$ cat config.mk
export PLATFORM = ihp-sg13g2
export DESIGN_NAME = decode_stage
export DESIGN_NICKNAME = d
export VERILOG_FILES = /design/src/rtl/y86_pkg.sv /design/src/rtl/y86_regfile.sv /design/src/rtl/decode_stage.sv
export SDC_FILE = /design/constraint.sdc
export NUM_CORES = 2
export LEC_CHECK = 0
export ABC_AREA = 1
export BUFFER_PORTS_ARGS = -buffer_cell sg13g2_buf_2
export CAP_MARGIN = 20
export CORE_MARGIN = 20
export CORE_UTILIZATION = 45
export CTS_BUF_LIST = sg13g2_buf_16
export DETAILED_ROUTE_END_ITERATION = 6
export HOLD_SLACK_MARGIN = 0.15
export PLACE_DENSITY = 0.63
export SETUP_SLACK_MARGIN = 0.15
export SLEW_MARGIN = 20
export SYNTH_ARGS = -nofsm -noshare
export SYNTH_HDL_FRONTEND = slang
export SYNTH_SLANG_ARGS = --single-unit
$ cat constraint.sdc
create_clock -name clk -period 6.5 [get_ports clk]
set_clock_uncertainty 0.1 [all_clocks]
set_input_delay 0.975 -clock clk [delete_from_list [all_inputs] [get_ports clk]]
set_output_delay 0.975 -clock clk [all_outputs]
set_load 0.02 [all_outputs]
$ cat src/rtl/y86_pkg.sv
// Shared Y86-64 definitions: instruction codes, register IDs, status encodings,
// E pipeline register layout and bubble defaults.
package y86_pkg;

    // Instruction codes
    localparam logic [3:0] I_HALT   = 4'h0;
    localparam logic [3:0] I_NOP    = 4'h1;
    localparam logic [3:0] I_RRMOVQ = 4'h2;
    localparam logic [3:0] I_IRMOVQ = 4'h3;
    localparam logic [3:0] I_RMMOVQ = 4'h4;
    localparam logic [3:0] I_MRMOVQ = 4'h5;
    localparam logic [3:0] I_OPQ    = 4'h6;
    localparam logic [3:0] I_JXX    = 4'h7;
    localparam logic [3:0] I_CALL   = 4'h8;
    localparam logic [3:0] I_RET    = 4'h9;
    localparam logic [3:0] I_PUSHQ  = 4'hA;
    localparam logic [3:0] I_POPQ   = 4'hB;

    // Register IDs with special meaning
    localparam logic [3:0] RNONE = 4'hF;
    localparam logic [3:0] RSP   = 4'h4;

    // One-hot status encodings
    localparam logic [3:0] STAT_AOK = 4'b1000;
    localparam logic [3:0] STAT_HLT = 4'b0100;
    localparam logic [3:0] STAT_ADR = 4'b0010;
    localparam logic [3:0] STAT_INS = 4'b0001;

    // Bubble field defaults
    localparam logic [3:0] BUBBLE_ICODE = I_NOP;
    localparam logic [3:0] BUBBLE_IFUN  = 4'h0;
    localparam logic [3:0] BUBBLE_STAT  = STAT_AOK;

    // Where an operand value came from; anything other than FWD_VALP or
    // FWD_REG is a forwarded value.
    typedef enum logic [2:0] {
        FWD_VALP,
        FWD_E_VALE,
        FWD_M_VALM,
        FWD_M_VALE,
        FWD_W_VALM,
        FWD_W_VALE,
        FWD_REG
    } fwd_sel_t;

    // Contents of the E pipeline register
    typedef struct packed {
        logic [3:0]  stat;
        logic [3:0]  icode;
        logic [3:0]  ifun;
        logic [63:0] valC;
        logic [63:0] valA;
        logic [63:0] valB;
        logic [3:0]  dstE;
        logic [3:0]  dstM;
        logic [3:0]  srcA;
        logic [3:0]  srcB;
    } e_reg_t;

    // A nop carrying no register IDs, injected on reset and on stalls/squashes
    function automatic e_reg_t bubble_e();
        e_reg_t b;
        b.stat  = BUBBLE_STAT;
        b.icode = BUBBLE_ICODE;
        b.ifun  = BUBBLE_IFUN;
        b.valC  = '0;
        b.valA  = '0;
        b.valB  = '0;
        b.dstE  = RNONE;
        b.dstM  = RNONE;
        b.srcA  = RNONE;
        b.srcB  = RNONE;
        return b;
    endfunction

endpackage

$ cat src/rtl/y86_regfile.sv
// Y86-64 register file: 15 x 64-bit, two asynchronous read ports, two
// synchronous write ports. When both write ports hit the same register the
// M port wins. Register ID RNONE reads as zero and is never written.
module y86_regfile
    import y86_pkg::*;
#(
    parameter logic [63:0] RSP_INIT = 64'd200
) (
    input  logic        clk,
    input  logic        rst,
    input  logic [3:0]  i_srcA,
    input  logic [3:0]  i_srcB,
    output logic [63:0] o_valA,
    output logic [63:0] o_valB,
    input  logic [3:0]  i_dstE,
    input  logic [63:0] i_valE,
    input  logic [3:0]  i_dstM,
    input  logic [63:0] i_valM
);

    logic [63:0] r_regs [0:14];

    // Reset loads %rsp with RSP_INIT and clears the rest; the M write is
    // issued last so it overrides the E write to the same register.
    always_ff @(posedge clk) begin
        if (rst) begin
            for (int i = 0; i < 15; i++) begin
                r_regs[i] <= (i == int'(RSP)) ? RSP_INIT : 64'd0;
            end
        end else begin
            if (i_dstE != RNONE) begin
                r_regs[i_dstE] <= i_valE;
            end
            if (i_dstM != RNONE) begin
                r_regs[i_dstM] <= i_valM;
            end
        end
    end

    assign o_valA = (i_srcA == RNONE) ? 64'd0 : r_regs[i_srcA];
    assign o_valB = (i_srcB == RNONE) ? 64'd0 : r_regs[i_srcB];

endmodule

$ cat src/rtl/decode_stage.sv
// Y86-64 decode / write-back stage: register ID selection, register file
// access, E/M/W forwarding and the E pipeline register.
// Optional feature macro DECODE_PERF_CNT_EN adds saturating performance
// counters for bubbles and forwarded operands.
module decode_stage
    import y86_pkg::*;
#(
    parameter logic [63:0] RSP_INIT = 64'd200
) (
    input  logic        clk,
    input  logic        rst,
    input  logic [3:0]  D_stat,
    input  logic [3:0]  D_icode,
    input  logic [3:0]  D_ifun,
    input  logic [3:0]  D_rA,
    input  logic [3:0]  D_rB,
    input  logic [63:0] D_valC,
    input  logic [63:0] D_valP,
    input  logic        E_bubble,
    input  logic [3:0]  e_dstE,
    input  logic [63:0] e_valE,
    input  logic [3:0]  M_dstE,
    input  logic [3:0]  M_dstM,
    input  logic [63:0] M_valE,
    input  logic [63:0] m_valM,
    input  logic [3:0]  W_dstE,
    input  logic [3:0]  W_dstM,
    input  logic [63:0] W_valE,
    input  logic [63:0] W_valM,
    output logic [3:0]  d_srcA,
    output logic [3:0]  d_srcB,
    output logic [3:0]  E_stat,
    output logic [3:0]  E_icode,
    output logic [3:0]  E_ifun,
    output logic [63:0] E_valC,
    output logic [63:0] E_valA,
    output logic [63:0] E_valB,
    output logic [3:0]  E_dstE,
    output logic [3:0]  E_dstM,
    output logic [3:0]  E_srcA,
    output logic [3:0]  E_srcB
`ifdef DECODE_PERF_CNT_EN
    ,
    output logic [31:0] perf_bubbles,
    output logic [31:0] perf_fwd_a,
    output logic [31:0] perf_fwd_b
`endif
);

    logic [3:0]  w_dstE;
    logic [3:0]  w_dstM;
    logic [63:0] w_rfA;
    logic [63:0] w_rfB;
    logic [63:0] w_valA;
    logic [63:0] w_valB;
    fwd_sel_t    w_selA;
    fwd_sel_t    w_selB;
    e_reg_t      r_e;

    y86_regfile #(
        .RSP_INIT (RSP_INIT)
    ) u_regfile (
        .clk    (clk),
        .rst    (rst),
        .i_srcA (d_srcA),
        .i_srcB (d_srcB),
        .o_valA (w_rfA),
        .o_valB (w_rfB),
        .i_dstE (W_dstE),
        .i_valE (W_valE),
        .i_dstM (W_dstM),
        .i_valM (W_valM)
    );

    // Pick source and destination register IDs from the instruction code;
    // cmov keeps dstE=rB and leaves squashing to execute.
    always_comb begin
        d_srcA = RNONE;
        d_srcB = RNONE;
        w_dstE = RNONE;
        w_dstM = RNONE;
        case (D_icode)
            I_RRMOVQ: begin d_srcA = D_rA; w_dstE = D_rB; end
            I_IRMOVQ: begin w_dstE = D_rB; end
            I_RMMOVQ: begin d_srcA = D_rA; d_srcB = D_rB; end
            I_MRMOVQ: begin d_srcB = D_rB; w_dstM = D_rA; end
            I_OPQ:    begin d_srcA = D_rA; d_srcB = D_rB; w_dstE = D_rB; end
            I_CALL:   begin d_srcB = RSP;  w_dstE = RSP; end
            I_RET:    begin d_srcA = RSP;  d_srcB = RSP; w_dstE = RSP; end
            I_PUSHQ:  begin d_srcA = D_rA; d_srcB = RSP; w_dstE = RSP; end
            I_POPQ:   begin d_srcA = RSP;  d_srcB = RSP; w_dstE = RSP; w_dstM = D_rA; end
            default:  ;
        endcase
    end

    // Operand A source priority: valP for call/jxx, then youngest stage
    // first; an RNONE source never matches a destination.
    always_comb begin
        w_selA = FWD_REG;
        if (D_icode == I_CALL || D_icode == I_JXX)           w_selA = FWD_VALP;
        else if (d_srcA != RNONE && d_srcA == e_dstE)        w_selA = FWD_E_VALE;
        else if (d_srcA != RNONE && d_srcA == M_dstM)        w_selA = FWD_M_VALM;
        else if (d_srcA != RNONE && d_srcA == M_dstE)        w_selA = FWD_M_VALE;
        else if (d_srcA != RNONE && d_srcA == W_dstM)        w_selA = FWD_W_VALM;
        else if (d_srcA != RNONE && d_srcA == W_dstE)        w_selA = FWD_W_VALE;
    end

    // Operand B uses the same stage priority without the valP shortcut.
    always_comb begin
        w_selB = FWD_REG;
        if (d_srcB != RNONE && d_srcB == e_dstE)             w_selB = FWD_E_VALE;
        else if (d_srcB != RNONE && d_srcB == M_dstM)        w_selB = FWD_M_VALM;
        else if (d_srcB != RNONE && d_srcB == M_dstE)        w_selB = FWD_M_VALE;
        else if (d_srcB != RNONE && d_srcB == W_dstM)        w_selB = FWD_W_VALM;
        else if (d_srcB != RNONE && d_srcB == W_dstE)        w_selB = FWD_W_VALE;
    end

    // Steer the selected sources onto the operand buses.
    always_comb begin
        w_valA = w_rfA;
        case (w_selA)
            FWD_VALP:   w_valA = D_valP;
            FWD_E_VALE: w_valA = e_valE;
            FWD_M_VALM: w_valA = m_valM;
            FWD_M_VALE: w_valA = M_valE;
            FWD_W_VALM: w_valA = W_valM;
            FWD_W_VALE: w_valA = W_valE;
            default:    w_valA = w_rfA;
        endcase
        w_valB = w_rfB;
        case (w_selB)
            FWD_E_VALE: w_valB = e_valE;
            FWD_M_VALM: w_valB = m_valM;
            FWD_M_VALE: w_valB = M_valE;
            FWD_W_VALM: w_valB = W_valM;
            FWD_W_VALE: w_valB = W_valE;
            default:    w_valB = w_rfB;
        endcase
    end

    // E pipeline register: reset beats bubble, bubble beats a normal load.
    always_ff @(posedge clk) begin
        if (rst) begin
            r_e <= bubble_e();
        end else if (E_bubble) begin
            r_e <= bubble_e();
        end else begin
            r_e.stat  <= D_stat;
            r_e.icode <= D_icode;
            r_e.ifun  <= D_ifun;
            r_e.valC  <= D_valC;
            r_e.valA  <= w_valA;
            r_e.valB  <= w_valB;
            r_e.dstE  <= w_dstE;
            r_e.dstM  <= w_dstM;
            r_e.srcA  <= d_srcA;
            r_e.srcB  <= d_srcB;
        end
    end

    assign E_stat  = r_e.stat;
    assign E_icode = r_e.icode;
    assign E_ifun  = r_e.ifun;
    assign E_valC  = r_e.valC;
    assign E_valA  = r_e.valA;
    assign E_valB  = r_e.valB;
    assign E_dstE  = r_e.dstE;
    assign E_dstM  = r_e.dstM;
    assign E_srcA  = r_e.srcA;
    assign E_srcB  = r_e.srcB;

`ifdef DECODE_PERF_CNT_EN
    logic        w_fwdA;
    logic        w_fwdB;
    logic [31:0] r_perfBubbles;
    logic [31:0] r_perfFwdA;
    logic [31:0] r_perfFwdB;

    assign w_fwdA = (w_selA != FWD_VALP) && (w_selA != FWD_REG);
    assign w_fwdB = (w_selB != FWD_REG);

    // Saturating event counters, cleared by reset.
    always_ff @(posedge clk) begin
        if (rst) begin
            r_perfBubbles <= '0;
            r_perfFwdA    <= '0;
            r_perfFwdB    <= '0;
        end else begin
            if (E_bubble && r_perfBubbles != '1) r_perfBubbles <= r_perfBubbles + 32'd1;
            if (w_fwdA && r_perfFwdA != '1)      r_perfFwdA    <= r_perfFwdA + 32'd1;
            if (w_fwdB && r_perfFwdB != '1)      r_perfFwdB    <= r_perfFwdB + 32'd1;
        end
    end

    assign perf_bubbles = r_perfBubbles;
    assign perf_fwd_a   = r_perfFwdA;
    assign perf_fwd_b   = r_perfFwdB;
`endif

endmodule

[After elaboration in Yosys (flattened, before gate mapping)]
Memories as Yosys holds them, arrays and structs flattened.
Index checks and enable logic that the tools add are counted.
Operators by class
  add/sub/neg operators: 0
  multiply operators: 0
  div/mod/pow operators: 0
  order comparisons: 0
  equal/unequal tests: 36
  shift-type cells: 0
  mux-type cells: 32
  bitwise operators: 1
  reductions and logical operators: 22
Operators with widths (number)
  one-hot mux 64 bit (6 select lines): 1
  one-hot mux 64 bit (5 select lines): 1
  2-to-1 mux 64 bit: 4
  OR reduction 64 bit: 2
  equality test 4 bit: 10
  equality test 4 bit (second input constant): 6
  one-hot mux 4 bit (2 select lines): 3
  2-to-1 mux 3 bit: 7
  equality test 4 x 3 -> 1 bit (second input constant): 4
  != test 4 bit (second input constant): 4
  equality test 3 x 2 -> 1 bit (second input constant): 4
  equality test 3 bit (second input constant): 4
  logical AND 1 bit: 10
  2-to-1 mux 1 bit: 10
  OR reduction 3 bit: 3
  equality test 4 x 2 -> 1 bit (second input constant): 2
  2-to-1 mux 2 bit: 4
  2-to-1 mux 4 bit: 2
  OR reduction 4 bit: 2
  equality test 3 x 1 -> 1 bit (second input constant): 2
  OR reduction 2 bit: 3
  logical NOT 3 bit: 1
  logical OR 1 bit: 1
  NOT 1 bit: 1
Storage, ports and cells
  flip-flop bits (word level): 220
  bits in latches: 0
  RAM bits: 960
  memory bits (read-only): 0
  input port bits: 491
  output and inout bits: 228
  logic and storage cells: 102
  memories kept: 1
Memories
  u_regfile.r_regs: words 15, width 64, rd ports 2, clocked after Yosys merged registers in 0, wr ports 15, line y86_regfile.sv:21  | logic [63:0] r_regs [0:14];

[Depth between registers and ports, before layout]
  word-level depth: 13
  gate-level depth with buffers: 28

[Cells and area by module]
A second synthesis with hierarchy kept.
Second synthesis, totals
  cell total of the unflattened synthesis: 12808
  area total of the unflattened synthesis: 159162.0 µm²
By module, submodules not included
  y86_regfile: instances 1, cells an instance 10565, area each 129787.1 µm², seq. area each 47029.2 µm²
  decode_stage: instances 1, cells an instance 2243, area each 29375.0 µm², seq. area each 10777.5 µm²

[Least setup slack after synthesis]
No wires, ideal clock.
  path kind: input-to-output
  from: input port D_icode[1]
  to: output port d_srcA[0]
  data arrival time: 1.947 ns
  required time: 5.425 ns
  slack: 3.478 ns
  stages: 13
  path buffers: 8
  cells stage by stage: buf_8 > nand2_1 > nand2_2 > buf_8 > nand2_2 > nand2_2 > buf_8 > nand2_2 > buf_4 > buf_4 > buf_2 > buf_4 > buf_4
Between the ends
  word-level cells in the longest chain between the ends: 3
  elaborated cells on any way between the ends: 9
  classes of those cells: eq/ne (6); mux (1); reduce/logical (2)
Ends and longest elaborated chain
  from (decl): line decode_stage.sv:13  | input logic [3:0] D_icode,
  equality test 4 bit (tied with other cells): line decode_stage.sv:82  | case (D_icode)
  OR reduction 4 bit (no line) or OR reduction 2 bit (tied branches)
  one-hot mux 4 bit (2 select lines) (*): line decode_stage.sv:82
  to (decl): line decode_stage.sv:30  | output logic [3:0] d_srcA,
Every way passes the cells marked *; elsewhere a longest branch is shown, timed or not.

[Worst setup path in the final report]
  from: input port D_icode[2]
  to: register r_e, in the netlist E_valB[26]
Between the ends
  word-level cells in the longest chain between the ends: 12
  elaborated cells on any way between the ends: 35
  classes of those cells: eq/ne (19); mux (8); reduce/logical (7); memory (1)
Ends and longest elaborated chain
  equality test 4 bit or equality test 4 x 3 -> 1 bit (tied branches): line decode_stage.sv:82
  OR reduction 4 bit (no line) or OR reduction 3 bit (tied branches)
  one-hot mux 4 bit (2 select lines) (*): line decode_stage.sv:82
  != test 4 bit or equality test 4 bit (tied branches)
  logical AND 1 bit: line decode_stage.sv:115  | else if (d_srcB != RNONE && d_srcB == W_dstE) w_selB = FWD_W_VALE;
  2-to-1 mux 2 bit: line decode_stage.sv:115
  2-to-1 mux 2 bit: line decode_stage.sv:114  | else if (d_srcB != RNONE && d_srcB == W_dstM) w_selB = FWD_W_VALM;
  2-to-1 mux 3 bit: line decode_stage.sv:113  | else if (d_srcB != RNONE && d_srcB == M_dstE) w_selB = FWD_M_VALE;
  2-to-1 mux 3 bit: line decode_stage.sv:112  | else if (d_srcB != RNONE && d_srcB == M_dstM) w_selB = FWD_M_VALM;
  2-to-1 mux 3 bit: line decode_stage.sv:111  | if (d_srcB != RNONE && d_srcB == e_dstE) w_selB = FWD_E_VALE;
  equality test 3 bit (tied with other cells): line decode_stage.sv:131  | case (w_selB)
  one-hot mux 64 bit (5 select lines) (*): line decode_stage.sv:131
  to (signal assigned): line decode_stage.sv:144  | r_e <= bubble_e();
  to (signal assigned): line decode_stage.sv:146  | r_e <= bubble_e();
  to (decl): line decode_stage.sv:58  | e_reg_t r_e;
Marked as above.
A chain may end at the register's enable or synchronous reset.

==> qor.csv <==
stage,metric,value,unit
hold_path,hp-class,reg -> reg,
cells_and_area,nets,13800,
die,die-area,357000,sq um
setup_path,crit_type,in -> reg,
hold_path,worstHoldPathCells,2,
synth,syn-cell-area,140000,sq um
global_route,first_global_vias,82300,
cts,cts_tree,built,
timing,fin_crit,4.33,ns
die,taps,0,
die,core_area,308000,sq um
timing,finalSetupViolCount,0,
synth,yosysUniqueCellTypes,32,
timing,slew_headroom,0.557,
cts,cts_resized,0,
routing,detail-route-antenna-nets,0,
synth,synth-warning-count,2,
routing,vias,87400,
die,initial_core_util,0.455,
timing,slew_violations,0,
placement,portBuffers,718,
synth,synthTopCellsByArea,"dfrbpq_1 41%, nand2_1 13%, a21oi_1 7.4%",
cts,clock_latency,0.43,ns
setup_path,rrSetupSlack,4.84,ns
setup_path,critPathCaptureType,register,
run_status,outcome,finished with violations,
pwr,comb_power_share,0.131,
pwr,p_int,0.0157,W
timing,tightest_slew,1.11,ns
timing,drv_fanout,1,
setup_path,start_kind,primary input,
timing,holdWs,0.204,ns
routing,drc,0,
cts,clock_path_buffers,4,
placement,dp_hpwl,403000,microns
pwr,leakage,9660,nW
setup_path,cp.required,6.70,ns
cts,cts.sinks,1180,
pwr,power-per-cell-area,124,nW/um^2
cts,cts_setup_buffers,0,
synth,ys_ff_latch,1180,
cts,htreeDepth,5,
pwr,p_sw,0.00456,W
routing,drt_iter0_drc,7966,
pwr,pwr-share-seq,0.516,
job,drv_cap,0,
routing,via_per_inst,6.56,
global_route,grt_max_degree,17,
global_route,grt_overflow,0,
die,rows,146,
synth,avgSynthCellArea,12.8,sq um
synth,synth_top_cell_area_share,0.413,
setup_path,cp_max_fo,8,
timing,finalCritPeriodShare,0.666,
pwr,switching_share,0.225,
cells_and_area,instances_no_fill,13300,
routing,drt_first_pass_iters,7,
cts,clockRootBuffer,buf_16,
die,die-width,598,microns
timing,rsz0062_at_grt,no,
timing,hold_viol_final,0,
synth,yosys.area.top_type,dfrbpq_1,
setup_path,reg2reg_depth,10,
global_route,grt_pass1_wl,692000,microns
cells_and_area,drive_gt1_frac,0.0801,
die,ioPinCount,719,
cts,hold_buffers,0,
pwr,pwr-share-clk,0.353,
synth,netlist_instances,10900,
cts,clk_pin_slew_worst_paths,0.02,ns
setup_path,cp.arrival,4.53,ns
global_route,antenna_found_initial,14,
routing,drt-metal2-wl,223000,microns
cts,cts_buffers,197,
synth,seq_area_frac_synth,0.413,
run_status,violations,fanout limit,
timing,clock.fmax,0.231,GHz
timing,fin_tns_setup,0,ns
routing,wire_per_inst,37.1,microns
cells_and_area,area.growth.synth_to_final,17.4,%
die,die_y,598,microns
routing,dr_wl_metal3,205000,microns
placement,dp.cells,13100,
pwr,max-vdd-ir-drop,9.27,mV
routing,wl_metal4,64400,microns
global_route,grt_usage,0.172,
placement,gp_congestion,0.582,
routing,wl,494000,microns
area by class of cell:
class                           count  area (sq um)
Inverter                         1060          5820
Clock buffer                      209          9480
Sequential cell                  1180         57800
Multi-Input combinational cell   7499         65300
Tie cell                         1180          8560
Fill cell                       18300        143000
Timing Repair Buffer             2186         17200
Clock inverter                      1          10.9
Antenna cell                        1          5.44
power groups by stage:
stage	registers [W]	clock network, W	logic [W]
6_report	0.0105	0.00717	0.00265
2_1_floorplan	0.0105	0	0.00158
4_1_cts	0.0105	0.00713	0.00258
5_1_grt	0.0105	0.00741	0.00289
3_3_place_gp	0.0105	0	0.00253
3_5_place_dp	0.0106	0	0.00257
kinds of logic after synthesis:
group / count (synthesis) / share of synthesized area
compound gates: 2911 / 0.206
xor+xnor: 27 / 0.00280
buf+inv: 2260 / 0.120
flops: 1180 / 0.413
other cells: 1 / 0.0000519
simple gates: 4561 / 0.258
through the flow:
stage                util  power, W  cell area (sq um)  setup WS (ns)
finish              0.534    0.0203             164000           2.17
global route        0.534    0.0208             164000           1.93
CTS                 0.534    0.0202             164000           2.31
detailed placement  0.503    0.0131             155000           1.82
global placement    0.503    0.0131             155000           1.86
floorplan               -    0.0121             148000           3.48
flip-flops by register name, indices dropped and copies added (netlist names):
name,cells
E_valC,64
E_ifun,4
E_srcA,4
E_srcB,4
E_icode,4
u_regfile.r_regs,960
E_valA,64
E_valB,64
E_dstM,4
E_dstE,4
E_stat,4
layout by cell type (no fill, tap or decap), drive strengths merged:
cell type	instances
nand4	3
nor2	681
nand3b	7
xor2	2
a221oi	271
antennanp	1
a22oi	518
o21ai	983
nand2b	13
or3	1
a21oi	1139
dfrbpq	1180
nor2b	216
xnor2	25
nand2	2499
nand3	1106
buf	2395
inv	1061
nor3	20
and2	15
tiehi	1180
synth_stat cells, drive strengths merged:
cell,n
a21oi,1139
a221oi,271
a22oi,518
and2,15
buf,1200
dfrbpq,1180
inv,1060
nand2,2499
nand2b,13
nand3,1106
nand3b,7
nand4,3
nor2,681
nor2b,216
nor3,20
o21ai,983
or3,1
tiehi,1
xnor2,25
xor2,2
critical path, stage by stage:
cell and delay [ns]:
buf_2 0.08, inv_4 0.04, nor2_2 0.12, nand3_1 0.42
nand2_2 0.17, buf_1 0.25, buf_1 0.25, xnor2_1 0.11
nor2_1 0.11, nand3_1 0.12, nand2_1 0.06, nand2_1 0.09
buf_1 0.17, nor3_2 0.33, inv_4 0.14, buf_1 0.25
buf_1 0.27, o21ai_1 0.39, nor2_1 0.11, nor2_2 0.06
worst paths after layout:
check / to / from
hold / removal: u_regfile.r_regs[0][33] / u_regfile.r_regs[0][33]
hold reg to reg: u_regfile.r_regs[0][33] / u_regfile.r_regs[0][33]
setup reg to reg: E_valB[47] / u_regfile.r_regs[0][47]
setup / recovery: E_valB[26] / D_icode[2]
per-layer routing:
metal / vias up / global-route usage / part of all wire
Metal1: 40700 / - / -
Metal2: 41000 / 0.397 / 0.45
Metal3: 5617 / 0.259 / 0.41
Metal5: - / 0.00152 / 0.0044
Metal4: 185 / 0.0456 / 0.13
No activity file was read; power rests on OpenSTA's default activity.
